<file path="config.mk">
export PLATFORM = ihp-sg13g2
export DESIGN_NAME = plab4_net_router_input_ctrl_tdm
export DESIGN_NICKNAME = d
export VERILOG_FILES = /design/src/rtl/plab4_net_router_input_ctrl_tdm.sv
export SDC_FILE = /design/constraint.sdc
export NUM_CORES = 1
export LEC_CHECK = 0
export BUFFER_PORTS_ARGS = -buffer_cell sg13g2_buf_2
export CAP_MARGIN = 40
export CORE_AREA = 20 20 83 86
export CTS_CLUSTER_SIZE = 7
export DETAILED_ROUTE_END_ITERATION = 8
export DIE_AREA = 0 0 103 106
export HOLD_SLACK_MARGIN = 0.05
export SLEW_MARGIN = 5
export SYNTH_ARGS = -nofsm -noshare
export SYNTH_HDL_FRONTEND = slang
export SYNTH_SLANG_ARGS = --single-unit
</file>
<file path="constraint.sdc">
create_clock -name clk -period 0.8 [get_ports clk]
set_input_delay 0.16 -clock clk [delete_from_list [all_inputs] [get_ports clk]]
set_output_delay 0.16 -clock clk [all_outputs]
set_load 0.01 [all_outputs]
</file>
<file path="src/rtl/plab4_net_router_input_ctrl_tdm.sv">
// Time-division-multiplexed input controller: a round-robin slot scheduler hands the
// router input port to one security domain at a time. Optional guard band: PLAB4_NET_RIC_TDM_GUARD_EN.

module plab4_net_router_input_ctrl_tdm #(
    parameter int          p_router_id    = 0,
    parameter int          p_num_routers  = 8,
    parameter logic [2:0]  p_default_reqs = 3'b001,
    parameter int          p_num_domains  = 2,
    parameter int          p_slot_cycles  = 8,
    parameter int          p_guard_cycles = 1,
    localparam int         c_dest_nbits   = $clog2(p_num_routers),
    localparam int         c_dom_nbits    = $clog2(p_num_domains),
    localparam int         c_slot_nbits   = $clog2(p_slot_cycles)
) (
    input  logic                    clk,
    input  logic                    reset,
    input  logic [c_dest_nbits-1:0] dest,
    input  logic [c_dom_nbits-1:0]  in_domain,
    input  logic                    in_val,
    output logic                    in_rdy,
    output logic [2:0]              reqs,
    input  logic [2:0]              grants,
    output logic [c_dom_nbits-1:0]  cur_domain,
    output logic                    slot_start
);

    localparam logic [c_slot_nbits-1:0] c_last_slot = c_slot_nbits'(p_slot_cycles - 1);
    localparam logic [c_dom_nbits-1:0]  c_last_dom  = c_dom_nbits'(p_num_domains - 1);
    localparam logic [c_dest_nbits-1:0] c_self_dest = c_dest_nbits'(p_router_id);

    // Parameter sanity: a bad configuration stops elaboration rather than misbehaving silently.
    if (p_num_domains < 2) begin : g_bad_domains
        $error("p_num_domains must be at least 2");
    end
    if (p_slot_cycles < 2) begin : g_bad_slot
        $error("p_slot_cycles must be at least 2");
    end
    if (p_guard_cycles >= p_slot_cycles) begin : g_bad_guard
        $error("p_guard_cycles must be smaller than p_slot_cycles");
    end

    logic [c_slot_nbits-1:0] slot_cnt_r;
    logic [c_dom_nbits-1:0]  cur_domain_r;
    logic [c_slot_nbits-1:0] slot_cnt_nxt_s;
    logic [c_dom_nbits-1:0]  cur_domain_nxt_s;
    logic                    slot_open_s;
    logic                    match_s;
    logic [2:0]              reqs_s;

    // Scheduler state register: the schedule restarts at domain 0, slot cycle 0 on reset.
    always_ff @(posedge clk or posedge reset) begin
        if (reset) begin
            slot_cnt_r   <= {c_slot_nbits{1'b0}};
            cur_domain_r <= {c_dom_nbits{1'b0}};
        end else begin
            slot_cnt_r   <= slot_cnt_nxt_s;
            cur_domain_r <= cur_domain_nxt_s;
        end
    end

    // Next-state logic: the slot counter runs freely; ownership rotates at each slot wrap.
    always_comb begin
        slot_cnt_nxt_s   = slot_cnt_r + c_slot_nbits'(1);
        cur_domain_nxt_s = cur_domain_r;
        if (slot_cnt_r == c_last_slot) begin
            slot_cnt_nxt_s = {c_slot_nbits{1'b0}};
            if (cur_domain_r == c_last_dom) begin
                cur_domain_nxt_s = {c_dom_nbits{1'b0}};
            end else begin
                cur_domain_nxt_s = cur_domain_r + c_dom_nbits'(1);
            end
        end else begin
            cur_domain_nxt_s = cur_domain_r;
        end
    end

`ifdef PLAB4_NET_RIC_TDM_GUARD_EN
    localparam logic [c_slot_nbits:0] c_open_cycles = (c_slot_nbits + 1)'(p_slot_cycles - p_guard_cycles);

    // Guard band: the tail of each slot is closed so arbitration drains before ownership moves.
    always_comb begin
        slot_open_s = ({1'b0, slot_cnt_r} < c_open_cycles);
    end
`else
    // Without the guard band every cycle of the slot may transfer.
    always_comb begin
        slot_open_s = 1'b1;
    end
`endif

    // Output logic: requests only depend on scheduler state and the current head message.
    always_comb begin
        match_s = in_val && (in_domain == cur_domain_r) && slot_open_s;
        reqs_s  = 3'b000;
        if (match_s) begin
            if (dest == c_self_dest) begin
                reqs_s = 3'b010;
            end else begin
                reqs_s = p_default_reqs;
            end
        end else begin
            reqs_s = 3'b000;
        end
        reqs       = reqs_s;
        in_rdy     = (|(reqs_s & grants)) && !reset;
        cur_domain = cur_domain_r;
        slot_start = (slot_cnt_r == {c_slot_nbits{1'b0}});
    end

endmodule
</file>
<file path="ihp-sg13g2_excerpts/config.mk">
# From ihp-sg13g2/config.mk (excerpt)
# A value set with ?= is a default, which the design's own settings replace.
export DONT_USE_CELLS += \
sg13g2_lgcp_1 \
sg13g2_sighold \
sg13g2_slgcp_1 \
sg13g2_dfrbp_2
export IO_PLACER_V ?= Metal2
export IO_PLACER_H ?= Metal3
export CORE_MARGIN ?= 17.5
export PLACE_DENSITY ?= 0.65
export MIN_ROUTING_LAYER    ?= Metal2
export MAX_ROUTING_LAYER    ?= Metal5
</file>
<file path="ihp-sg13g2_excerpts/tech.lef">
# From ihp-sg13g2/lef/sg13g2_tech.lef (excerpt)
LAYER Metal2
  TYPE ROUTING ;
  DIRECTION VERTICAL ;
  PITCH 0.48 ;
  WIDTH 0.20 ;
END Metal2
LAYER Metal3
  TYPE ROUTING ;
  DIRECTION HORIZONTAL ;
  PITCH 0.42 ;
  WIDTH 0.20 ;
END Metal3
LAYER Metal4
  TYPE ROUTING ;
  DIRECTION VERTICAL ;
  PITCH 0.48 ;
  WIDTH 0.20 ;
END Metal4
LAYER Metal5
  TYPE ROUTING ;
  DIRECTION HORIZONTAL ;
  PITCH 0.42 ;
  WIDTH 0.20 ;
END Metal5
# From ihp-sg13g2/lef/sg13g2_stdcell.lef (excerpt)
SITE CoreSite
  CLASS CORE ;
  SIZE 0.48 BY 3.78 ;
END CoreSite
</file>
<file path="ihp-sg13g2_excerpts/setRC.tcl">
# From ihp-sg13g2/setRC.tcl (excerpt)
# kohm/um and pF/um, for estimates until the routed wires are extracted.
set_layer_rc -layer Metal2 -resistance 2.53519E-03 -capacitance 1.69121E-04
set_layer_rc -layer Metal3 -resistance 1.54329E-03 -capacitance 1.82832E-04
set_layer_rc -layer Metal4 -resistance 6.31424E-04 -capacitance 1.66454E-04
set_layer_rc -layer Metal5 -resistance 6.84051E-04 -capacitance 8.57431E-05
set_wire_rc -signal -resistance 2.07259E-03 -capacitance 1.73072E-04
set_wire_rc -clock -resistance 2.48603E-03 -capacitance 1.44812E-04
</file>
<file path="ihp-sg13g2_excerpts/cells.lib">
/* Excerpt of the cell library that the flow read, with its values unchanged. It holds, for a
   selection of cell families, the type with the most instances after synthesis of run 1. It also
   covers part of the worst setup path after layout of run 1. Delay tables are given for some arcs
   of that path, cut to the rows and columns near its slews and loads. Further tables are examples,
   with their first few index points only. Everything else is left out. */
/* ihp-sg13g2/lib/sg13g2_stdcell_typ_1p20V_25C.lib */
library (sg13g2_stdcell_typ_1p20V_25C) {
  delay_model : table_lookup;
  capacitive_load_unit (1,pf);
  leakage_power_unit : "1pW";
  time_unit : "1ns";
  voltage_unit : "1V";
  nom_temperature : 25;
  nom_voltage : 1.2;
  operating_conditions (sg13g2_stdcell_typ_1p20V_25C) {
    process : 1;
    temperature : 25;
    voltage : 1.2;
  }
  lu_table_template (TIMING_DELAY_7x7ds1) {
    variable_1 : input_net_transition;
    variable_2 : total_output_net_capacitance;
  }
  power_lut_template (passive_POWER_7x1ds1) {
    variable_1 : input_transition_time;
  }
  cell (sg13g2_buf_1) {
    area : 7.2576;
    pin (X) {
      direction : "output";
      function : "A";
      timing () {
        related_pin : "A";
        timing_sense : positive_unate;
        timing_type : combinational;
        cell_fall (TIMING_DELAY_7x7ds1) {
          index_1 ("0.0186, 0.0966");
          index_2 ("0.001, 0.0234, 0.039");
          values ( \
            "0.0526983, 0.107891, 0.142774", \
            "0.0854813, 0.142136, 0.177085" \
          );
        }
      }
    }
    pin (A) {
      direction : "input";
      capacitance : 0.00226339;
      rise_capacitance : 0.00229273;
      fall_capacitance : 0.00223405;
    }
  }
  cell (sg13g2_buf_2) {
    area : 9.072;
    pin (X) {
      direction : "output";
      function : "A";
      timing () {
        related_pin : "A";
        timing_sense : positive_unate;
        timing_type : combinational;
        cell_rise (TIMING_DELAY_7x7ds1) {
          index_1 ("0.0186, 0.0966");
          index_2 ("0.001, 0.0468");
          values ( \
            "0.0560683, 0.126202", \
            "0.0935084, 0.164723" \
          );
        }
      }
    }
    pin (A) {
      direction : "input";
      capacitance : 0.00261926;
      rise_capacitance : 0.002663;
      fall_capacitance : 0.00257552;
    }
  }
  cell (sg13g2_dfrbpq_1) {
    area : 48.9888;
    cell_leakage_power : 510.516;
    pin (Q) {
      direction : "output";
      function : "IQ";
    }
    pin (CLK) {
      direction : "input";
      capacitance : 0.00276968;
      rise_capacitance : 0.00296935;
      fall_capacitance : 0.00253673;
      internal_power () {
        rise_power (passive_POWER_7x1ds1) {
          index_1 ("0.0186, 0.0966, 0.174");
          values ( \
            "0.0110468, 0.0106605, 0.0106869" \
          );
        }
      }
    }
    pin (D) {
      direction : "input";
      capacitance : 0.00141962;
      rise_capacitance : 0.00140953;
      fall_capacitance : 0.00142972;
    }
    pin (RESET_B) {
      direction : "input";
      capacitance : 0.00508666;
      rise_capacitance : 0.00509659;
      fall_capacitance : 0.00507838;
    }
    ff (IQ,IQN) {
      clear : "RESET_B'";
      clocked_on : "CLK";
      next_state : "D";
    }
  }
  cell (sg13g2_dfrbpq_2) {
    area : 50.8032;
    pin (Q) {
      direction : "output";
      function : "IQ";
      timing () {
        related_pin : "CLK";
        timing_sense : non_unate;
        timing_type : rising_edge;
        cell_rise (TIMING_DELAY_7x7ds1) {
          index_1 ("0.0186, 0.0966");
          index_2 ("0.001, 0.0468");
          values ( \
            "0.167479, 0.239245", \
            "0.205028, 0.276785" \
          );
        }
      }
    }
    pin (CLK) {
      direction : "input";
      capacitance : 0.00277906;
      rise_capacitance : 0.00297907;
      fall_capacitance : 0.00254571;
    }
    pin (D) {
      direction : "input";
      capacitance : 0.00142328;
      rise_capacitance : 0.00141333;
      fall_capacitance : 0.00143324;
    }
    pin (RESET_B) {
      direction : "input";
      capacitance : 0.00513072;
      rise_capacitance : 0.00514108;
      fall_capacitance : 0.00512209;
    }
    ff (IQ,IQN) {
      clear : "RESET_B'";
      clocked_on : "CLK";
      next_state : "D";
    }
  }
  cell (sg13g2_inv_1) {
    area : 5.4432;
    cell_leakage_power : 63.0032;
    pin (Y) {
      direction : "output";
      function : "!(A)";
    }
    pin (A) {
      direction : "input";
      capacitance : 0.00286745;
      rise_capacitance : 0.0029192;
      fall_capacitance : 0.00281571;
    }
  }
  cell (sg13g2_nand2_1) {
    area : 7.2576;
    cell_leakage_power : 81.2456;
    pin (Y) {
      direction : "output";
      function : "!(A*B)";
    }
    pin (A) {
      direction : "input";
      capacitance : 0.00288593;
      rise_capacitance : 0.00292764;
      fall_capacitance : 0.00284422;
    }
    pin (B) {
      direction : "input";
      capacitance : 0.00297812;
      rise_capacitance : 0.00309603;
      fall_capacitance : 0.0028602;
    }
  }
  cell (sg13g2_nand2_2) {
    area : 10.8864;
    pin (Y) {
      direction : "output";
      function : "!(A*B)";
      timing () {
        related_pin : "A";
        timing_sense : negative_unate;
        timing_type : combinational;
        cell_fall (TIMING_DELAY_7x7ds1) {
          index_1 ("0.0186, 0.0966, 0.174");
          index_2 ("0.001, 0.0468, 0.078");
          values ( \
            "0.027759, 0.128487, 0.194985", \
            "0.0486642, 0.169885, 0.237191", \
            "0.0604594, 0.205843, 0.277278" \
          );
        }
      }
    }
    pin (A) {
      direction : "input";
      capacitance : 0.00559162;
      rise_capacitance : 0.00568422;
      fall_capacitance : 0.00549903;
    }
    pin (B) {
      direction : "input";
      capacitance : 0.00571313;
      rise_capacitance : 0.00595231;
      fall_capacitance : 0.00547395;
    }
  }
  cell (sg13g2_nor2_1) {
    area : 7.2576;
    pin (Y) {
      direction : "output";
      function : "!(A+B)";
      timing () {
        related_pin : "B";
        timing_sense : negative_unate;
        timing_type : combinational;
        cell_rise (TIMING_DELAY_7x7ds1) {
          index_1 ("0.0186, 0.0966");
          index_2 ("0.001, 0.0234");
          values ( \
            "0.0354437, 0.167884", \
            "0.0583183, 0.203188" \
          );
        }
      }
    }
    pin (A) {
      direction : "input";
      capacitance : 0.00304068;
      rise_capacitance : 0.00301218;
      fall_capacitance : 0.00306918;
    }
    pin (B) {
      direction : "input";
      capacitance : 0.00291906;
      rise_capacitance : 0.00299277;
      fall_capacitance : 0.00284534;
    }
  }
  cell (sg13g2_xnor2_1) {
    area : 14.5152;
    cell_leakage_power : 194.767;
    pin (Y) {
      direction : "output";
      function : "!(A^B)";
      timing () {
        related_pin : "B";
        timing_sense : non_unate;
        timing_type : combinational;
        cell_rise (TIMING_DELAY_7x7ds1) {
          index_1 ("0.0186, 0.0966");
          index_2 ("0.001, 0.0234");
          values ( \
            "0.04714, 0.18021", \
            "0.0754391, 0.216223" \
          );
        }
      }
    }
    pin (A) {
      direction : "input";
      capacitance : 0.00562179;
      rise_capacitance : 0.00565498;
      fall_capacitance : 0.0055886;
    }
    pin (B) {
      direction : "input";
      capacitance : 0.00508831;
      rise_capacitance : 0.00510961;
      fall_capacitance : 0.00506701;
    }
  }
}
</file>
# Use of the excerpt's cells after synthesis of run 1
[synth_cell_usage] cell_type="dfrbpq_1" count=4 total_area_um2=196.0
[synth_cell_usage] cell_type="xnor2_1" count=3 total_area_um2=43.5
[synth_cell_usage] cell_type="nand2_1" count=2 total_area_um2=14.5
[synth_cell_usage] cell_type="inv_1" count=2 total_area_um2=10.9
[synth_cell_usage] cell_type="buf_1" count=1 total_area_um2=7.3
[synth_cell_usage] cell_type="nor2_1" count=1 total_area_um2=7.3
[synth_cell_usage] cell_type="types not in the excerpt (8)" count=8 total_area_um2=99.8
[synth_cell_usage] cell_type="total" count=21 total_area_um2=379.2

# Worst setup path after layout of run 1, arc by arc
# With extracted wires. A load is pins plus wire; the timer also models wire resistance, so a delay can differ from the table's value at that load.
[layout_launch] kind="reg-to-output" launch_clock_arrival_ns=0.1332
[layout_path_arcs] cell_type="dfrbpq_2" pins="CLK -> Q" edge_in_out="rise -> rise" wire_delay_in_ns=0.0000 in_slew_ns=0.0288 load_pF=0.0124 cell_delay_ns=0.1902 t_out_ns=0.3234
[layout_path_arcs] cell_type="xnor2_1" pins="B -> Y" edge_in_out="rise -> rise" wire_delay_in_ns=0.0002 in_slew_ns=0.0388 load_pF=0.0099 cell_delay_ns=0.1079 t_out_ns=0.4314
[layout_path_arcs] cell_type="nand2_2" pins="A -> Y" edge_in_out="rise -> fall" wire_delay_in_ns=0.0001 in_slew_ns=0.1088 load_pF=0.0098 cell_delay_ns=0.0746 t_out_ns=0.5061
[layout_path_arcs] cell_type="buf_1" pins="A -> X" edge_in_out="fall -> fall" wire_delay_in_ns=0.0000 in_slew_ns=0.0545 load_pF=0.0034 cell_delay_ns=0.0737 t_out_ns=0.5798
[layout_path_arcs] cell_type="nor2_1" pins="B -> Y" edge_in_out="fall -> rise" wire_delay_in_ns=0.0000 in_slew_ns=0.0218 load_pF=0.0035 cell_delay_ns=0.0510 t_out_ns=0.6309
[layout_path_arcs] cell_type="buf_2" pins="A -> X" edge_in_out="rise -> rise" wire_delay_in_ns=0.0000 in_slew_ns=0.0463 load_pF=0.0131 cell_delay_ns=0.0879 t_out_ns=0.7188
[layout_capture] arrival_time_ns=0.7190 t_required_ns=0.6400 path_slack_ns=-0.0790

==> results of run 1 <==
[area by class of cell]
type | count | area [um2] | share of cell area
flip-flops and latches | 4 | 198 | 0.339
repair buffers | 20 | 169 | 0.289
tie cells | 1 | 7.26 | 0.0124
clock buffers | 3 | 27.2 | 0.0466
inverters | 2 | 10.9 | 0.0186
multi-input cells | 13 | 172 | 0.295
[through the flow]
stage,utilization,worst slack [ps],total power (W)
global route,0.155,-151,0.000455
detailed placement,0.139,-58.9,0.000304
floorplan,-,50.2,0.000281
finish,0.155,-79.0,0.000427
global placement,0.139,-53.7,0.000303
CTS,0.154,-93.5,0.000432
[flip-flops by register name (all words and copies together), names as in the netlist]
register and cells:
cur_domain 1, slot_cnt_r 3
[layer usage]
metal	part of all wire	vias up	GRT usage	wire [um]
Metal1	-	114	-	-
Metal2	0.29	92	0.0193	262
Metal3	0.71	0	0.0346	655
Metal4	0	0	0	0
Metal5	0	-	0	0
[Yosys cell counts]
| library cell | n | share of area |
|---|---|---|
| nand3_1 | 1 | 0.024 |
| xnor2_1 | 3 | 0.11 |
| nor3_2 | 1 | 0.043 |
| nand2_1 | 2 | 0.038 |
| inv_1 | 2 | 0.029 |
| mux2_1 | 1 | 0.048 |
| nor3_1 | 1 | 0.024 |
| buf_1 | 1 | 0.019 |
| xor2_1 | 1 | 0.038 |
| and4_1 | 1 | 0.038 |
| tielo | 1 | 0.019 |
| dfrbpq_1 | 4 | 0.52 |
| nor2_1 | 1 | 0.019 |
| nor4_1 | 1 | 0.029 |
[critical path: stages (launching register included)]
cell,delay (ps)
dfrbpq_2,190
xnor2_1,110
nand2_2,70
buf_1,70
nor2_1,50
buf_2,90
[worst min path at each step]
stage	start	to	slack, ps	cells after the start
after detailed placement	slot_cnt_r[1]	slot_cnt_r[1]	290	1
after global routing	slot_cnt_r[2]	slot_cnt_r[2]	310	1
after global placement	slot_cnt_r[1]	slot_cnt_r[1]	280	1
final	slot_cnt_r[1]	slot_cnt_r[1]	290	1
after CTS	slot_cnt_r[1]	slot_cnt_r[1]	290	1
after floorplan	slot_cnt_r[1]	slot_cnt_r[1]	270	1
[kinds of logic (layout without fill, tap and decap cells)]
logic type	after synthesis	after routing	share of synthesized area
other	1	1	0.0191
flip-flops	4	4	0.517
AND/OR/NAND/NOR	8	8	0.215
multiplexers	1	1	0.0478
buffers and inverters	3	25	0.0478
XOR/XNOR	4	4	0.153
[power groups by stage]
stage                     clock, W  sequential [W]  combinational (W)
after floorplan                  0        0.000268          0.0000128
after global placement           0        0.000268          0.0000345
after detailed placement         0        0.000268          0.0000357
after CTS                 0.000127        0.000266          0.0000388
after global routing      0.000145        0.000266          0.0000433
final                     0.000121        0.000266          0.0000398
[cells in the final DEF (no fill, tap or decap), types with 2 or more instances in the layout]
cell      instances
inv_1             2
xnor2_1           3
buf_2            16
dfrbpq_1          3
buf_1             7
[what timing repair did]
action / CTS / global route
resized for setup: 2 / 1
endpoints found under the setup margin: 3 / 3
hold buffers: 0 / 0
setup buffers: 2 / 0
pin swaps: 4 / 0
==> flow_summary.yaml, run 1 <==
die:
  num_rows: 16
  ios: 16
  die_w_um: 103
  fp.dieArea_um2: 10900
  die_h_um: 106
  nWellTaps: 0
  coreArea_um2: 3770
  start_util: 0.100
placed_design:
  place.gp.congestion: 0.561
  hpwl_um: 786
  placed_cell_area_um2: 526
  place_inst: 38
  io_buffers: 13
power_and_ir_drop:
  ir_worst_vdd_mv: 2.35
  combPwrFrac: 0.093
  p_clk_frac: 0.283
  power.density_nw_per_um2: 731
  internal_power_w: 0.000361
  p_leak_nw: 201
  power_switching_w: 0.0000656
  power_frac_seq: 0.624
  p_sw_frac: 0.154
timing:
  slew_headroom: 0.953
  fmax_ghz: 1.14
  worstMarginPinSlew_ps: 118
  fin_ws_ps: -79.0
  finalCriticalPeriod_ps: 879
  finalMaxSlewViolations: 0
  setup_viol: 3
  finClkSkew_ps: 0.267
  hold_ws_ps: 291
  tns_ps: -200
  hold_viol_final: 0
  rsz0062_at_grt: "yes"
  finalCritPeriodShare: 1.10
  drv_fanout: 0
run_status:
  violations: "negative setup slack"
  status: "finished, violations left"
clock_tree:
  cts_tree: "built"
  numCtsBuffers: 3
  root_buffer: "buf_2"
  path_clk_slew_ps: 30
  worstSkewPairLatency_ps: 130
  cts_buffer_depth: 2
  htree_levels: 1
  clock_sinks: 4
global_routing:
  antenna_found_initial: 0
  overflow: 0
  grtUsageTotal: 0.0142
  grt_pass1_vias: 229
  grt_max_degree: 6
  grt_pass1_wl_mm: 1.48
synthesis:
  syn_avg_cell_area_um2: 18.1
  syn-num-nets: 31
  ys_ff_latch: 4
  synth_cell_types: 14
  netlist_area_um2: 379
  synthCells: 21
  yosysSeqAreaShare: 0.517
  yosysWarningCount: 1
setup_path:
  r2r_end: "cur_domain"
  cp.arrival_ps: 720
  critPathLaunchType: "register"
  critical_path_peak_fanout: 2
  endpoint: "reqs[0]"
  critPathCaptureType: "output port"
  reg2regPathDepth: 2
  reg2reg_from: "slot_cnt_r[1]"
  r2r_slack_ps: 250
  crit_required_ps: 640
  critical_path_class: "register to output port"
  startpoint: "cur_domain"
cells_and_area:
  nFillCells: 279
  drive_above_1_share: 0.465
  finalInstanceArea_um2: 584
  diodes: 0
  area_delta_synth_final_pct: 54.1
  nets: 55
  final_cell_count_no_fill: 43
drt:
  wl_um: 917
  drt_iter0_markers: 19
  first_pass_iters: 2
  drc: 0
  via_per_inst: 4.79
  drtAntennaViolNets: 0
  vias: 206
  wire_per_inst_um: 21.3
flow_run:
  drv_cap: 0
min_path:
  hold_path_class: "register to register"
Power figures use the tool's default switching activity.
==> run 2: changes to the inputs <==
Settings changed: CAP_MARGIN 40 to not set, PLACE_DENSITY_LB_ADDON set to 0.2, SETUP_SLACK_MARGIN set to 0.1.
==> flow_summary.yaml, run 2 (same netlist as run 1, synthesis figures left out) <==
clock_tree:
  clock_sinks: 4
  cts_tree: "built"
  root_buffer: "buf_2"
  cts_buffer_depth: 2
  htree_levels: 1
  numCtsBuffers: 3
  hold_buffers: 0
  path_clk_slew_ps: 30
  worstSkewPairLatency_ps: 130
cells_and_area:
  final_cell_count_no_fill: 43
  nFillCells: 280
  layout_commonest_cell: "buf_2"
  multi_input_area_um2: 176
  diodes: 0
  largest_register_ffs: 3
  final_cell_mix: "buf_2, buf_1, xnor2_1, dfrbpq_1"
  largest_register: "slot_cnt_r"
  finalInstanceArea_um2: 617
  drive_above_1_share: 0.488
  seqCellArea_um2: 198
  nets: 55
  area_delta_synth_final_pct: 62.7
global_routing:
  grtUsageTotal: 0.0137
  grt_max_degree: 6
  grt_pass1_vias: 233
  grt_pass1_wl_mm: 1.45
  overflow: 0
  antenna_found_initial: 0
setup_path:
  critical_path_class: "register to output port"
  critPathCaptureType: "output port"
  reg2regPathDepth: 2
  critical_path_peak_fanout: 2
  cp_slowest_cell: "dfrbpq_2"
  cpPeakStageDelay_ps: 190
  crit_required_ps: 640
  worstPathCellList: "xnor2_1 -> nand2_2 -> buf_1 -> nor2_2 -> buf_2"
  critPathLaunchType: "register"
  r2r_slack_ps: 250
  cp.arrival_ps: 720
drt:
  wire_per_inst_um: 22.4
  drt_iter0_markers: 6
  vias: 202
  first_pass_iters: 2
  wl_um: 965
  via_per_inst: 4.70
  drtAntennaViolNets: 0
  drc: 0
power_and_ir_drop:
  power_switching_w: 0.0000677
  power.density_nw_per_um2: 707
  internal_power_w: 0.000368
  combPwrFrac: 0.108
  p_clk_frac: 0.281
  p_leak_nw: 200
  power_frac_seq: 0.611
  p_sw_frac: 0.155
  ir_worst_vdd_mv: 2.23
min_path:
  hold_depth: 1
  hold_path_class: "register to register"
die:
  nWellTaps: 0
  die_h_um: 106
  num_rows: 16
  coreArea_um2: 3770
  ios: 16
  fp.dieArea_um2: 10900
  die_w_um: 103
  start_util: 0.100
timing:
  finalMaxSlewViolations: 0
  rsz0062_at_grt: "yes"
  fmax_ghz: 1.14
  fin_ws_ps: -80.2
  finClkSkew_ps: 1.24
  worstMarginPinSlew_ps: 119
  slew_headroom: 0.952
  hold_viol_final: 0
  finalCritPeriodShare: 1.10
  tns_ps: -214
  setup_viol: 3
  finalCriticalPeriod_ps: 880
  drv_fanout: 0
run_status:
  status: "finished, violations left"
  violations: "negative setup slack"
placed_design:
  placed_cell_area_um2: 544
  place.gp.congestion: 0.576
  place_inst: 39
  io_buffers: 13
flow_run:
  drv_cap: 0
-- run 2: cell types whose count changed in the layout (fill, tap and decap cells not counted) --
cell | previous run | this run
nor2_2 | 0 | 1
buf_2 | 16 | 14
buf_8 | 0 | 2
nor2_1 | 1 | 0
-- run 2: worst max-delay path: cells and delay by family, from the launching register on --
kind | cells | cell delay (ps)
xor+xnor | 1 | 110
buf+inv | 2 | 160
flops | 1 | 190
simple gates | 2 | 120
-- run 2: power groups by stage --
stage               sequential (W)  combinational, W  clock (W)
global route              0.000266         0.0000513   0.000138
CTS                       0.000266         0.0000472   0.000127
finish                    0.000266         0.0000472   0.000123
detailed placement        0.000268         0.0000378          0
floorplan                 0.000268         0.0000131          0
global placement          0.000268         0.0000380          0
-- run 2: stage by stage --
step                      power (W)  setup WS (ps)  hold slack (ps)   util
after global placement     0.000306          -45.9              292  0.144
after floorplan            0.000281           96.8              270      -
final                      0.000436          -80.2              296  0.163
after CTS                  0.000441          -93.3              294  0.163
after global routing       0.000455           -149              306  0.163
after detailed placement   0.000306          -43.6              286  0.144
-- run 2: per-layer routing --
metal,wire length [um],share of wire,track usage,vias to the layer above
Metal5,0,0,0,-
Metal4,0,0,0,0
Metal3,668,0.69,0.0349,0
Metal2,296,0.31,0.0166,86
Metal1,-,-,-,116
-- run 2: cell type report --
type / count / area share
Tie cell: 1 / 0.0118
Clock buffer: 3 / 0.0441
Sequential cell: 4 / 0.321
Timing Repair Buffer: 20 / 0.321
Inverter: 2 / 0.0176
Multi-Input combinational cell: 13 / 0.285
-- run 2: final timing paths --
check	startpoint	endpoint
worst min register to register	slot_cnt_r[2]	slot_cnt_r[2]
worst min-delay path	slot_cnt_r[2]	slot_cnt_r[2]
worst max register to register	slot_cnt_r[0]	cur_domain
min in group asynchronous	reset	cur_domain
max in group asynchronous	reset	slot_cnt_r[2]
worst max-delay path	cur_domain	reqs[0]
-- run 2: repair_timing --
action	CTS	global route
hold endpoints to repair	0	0
pin swaps	4	0
setup endpoints to repair	4	5
resized for setup	5	0
setup buffers	1	0
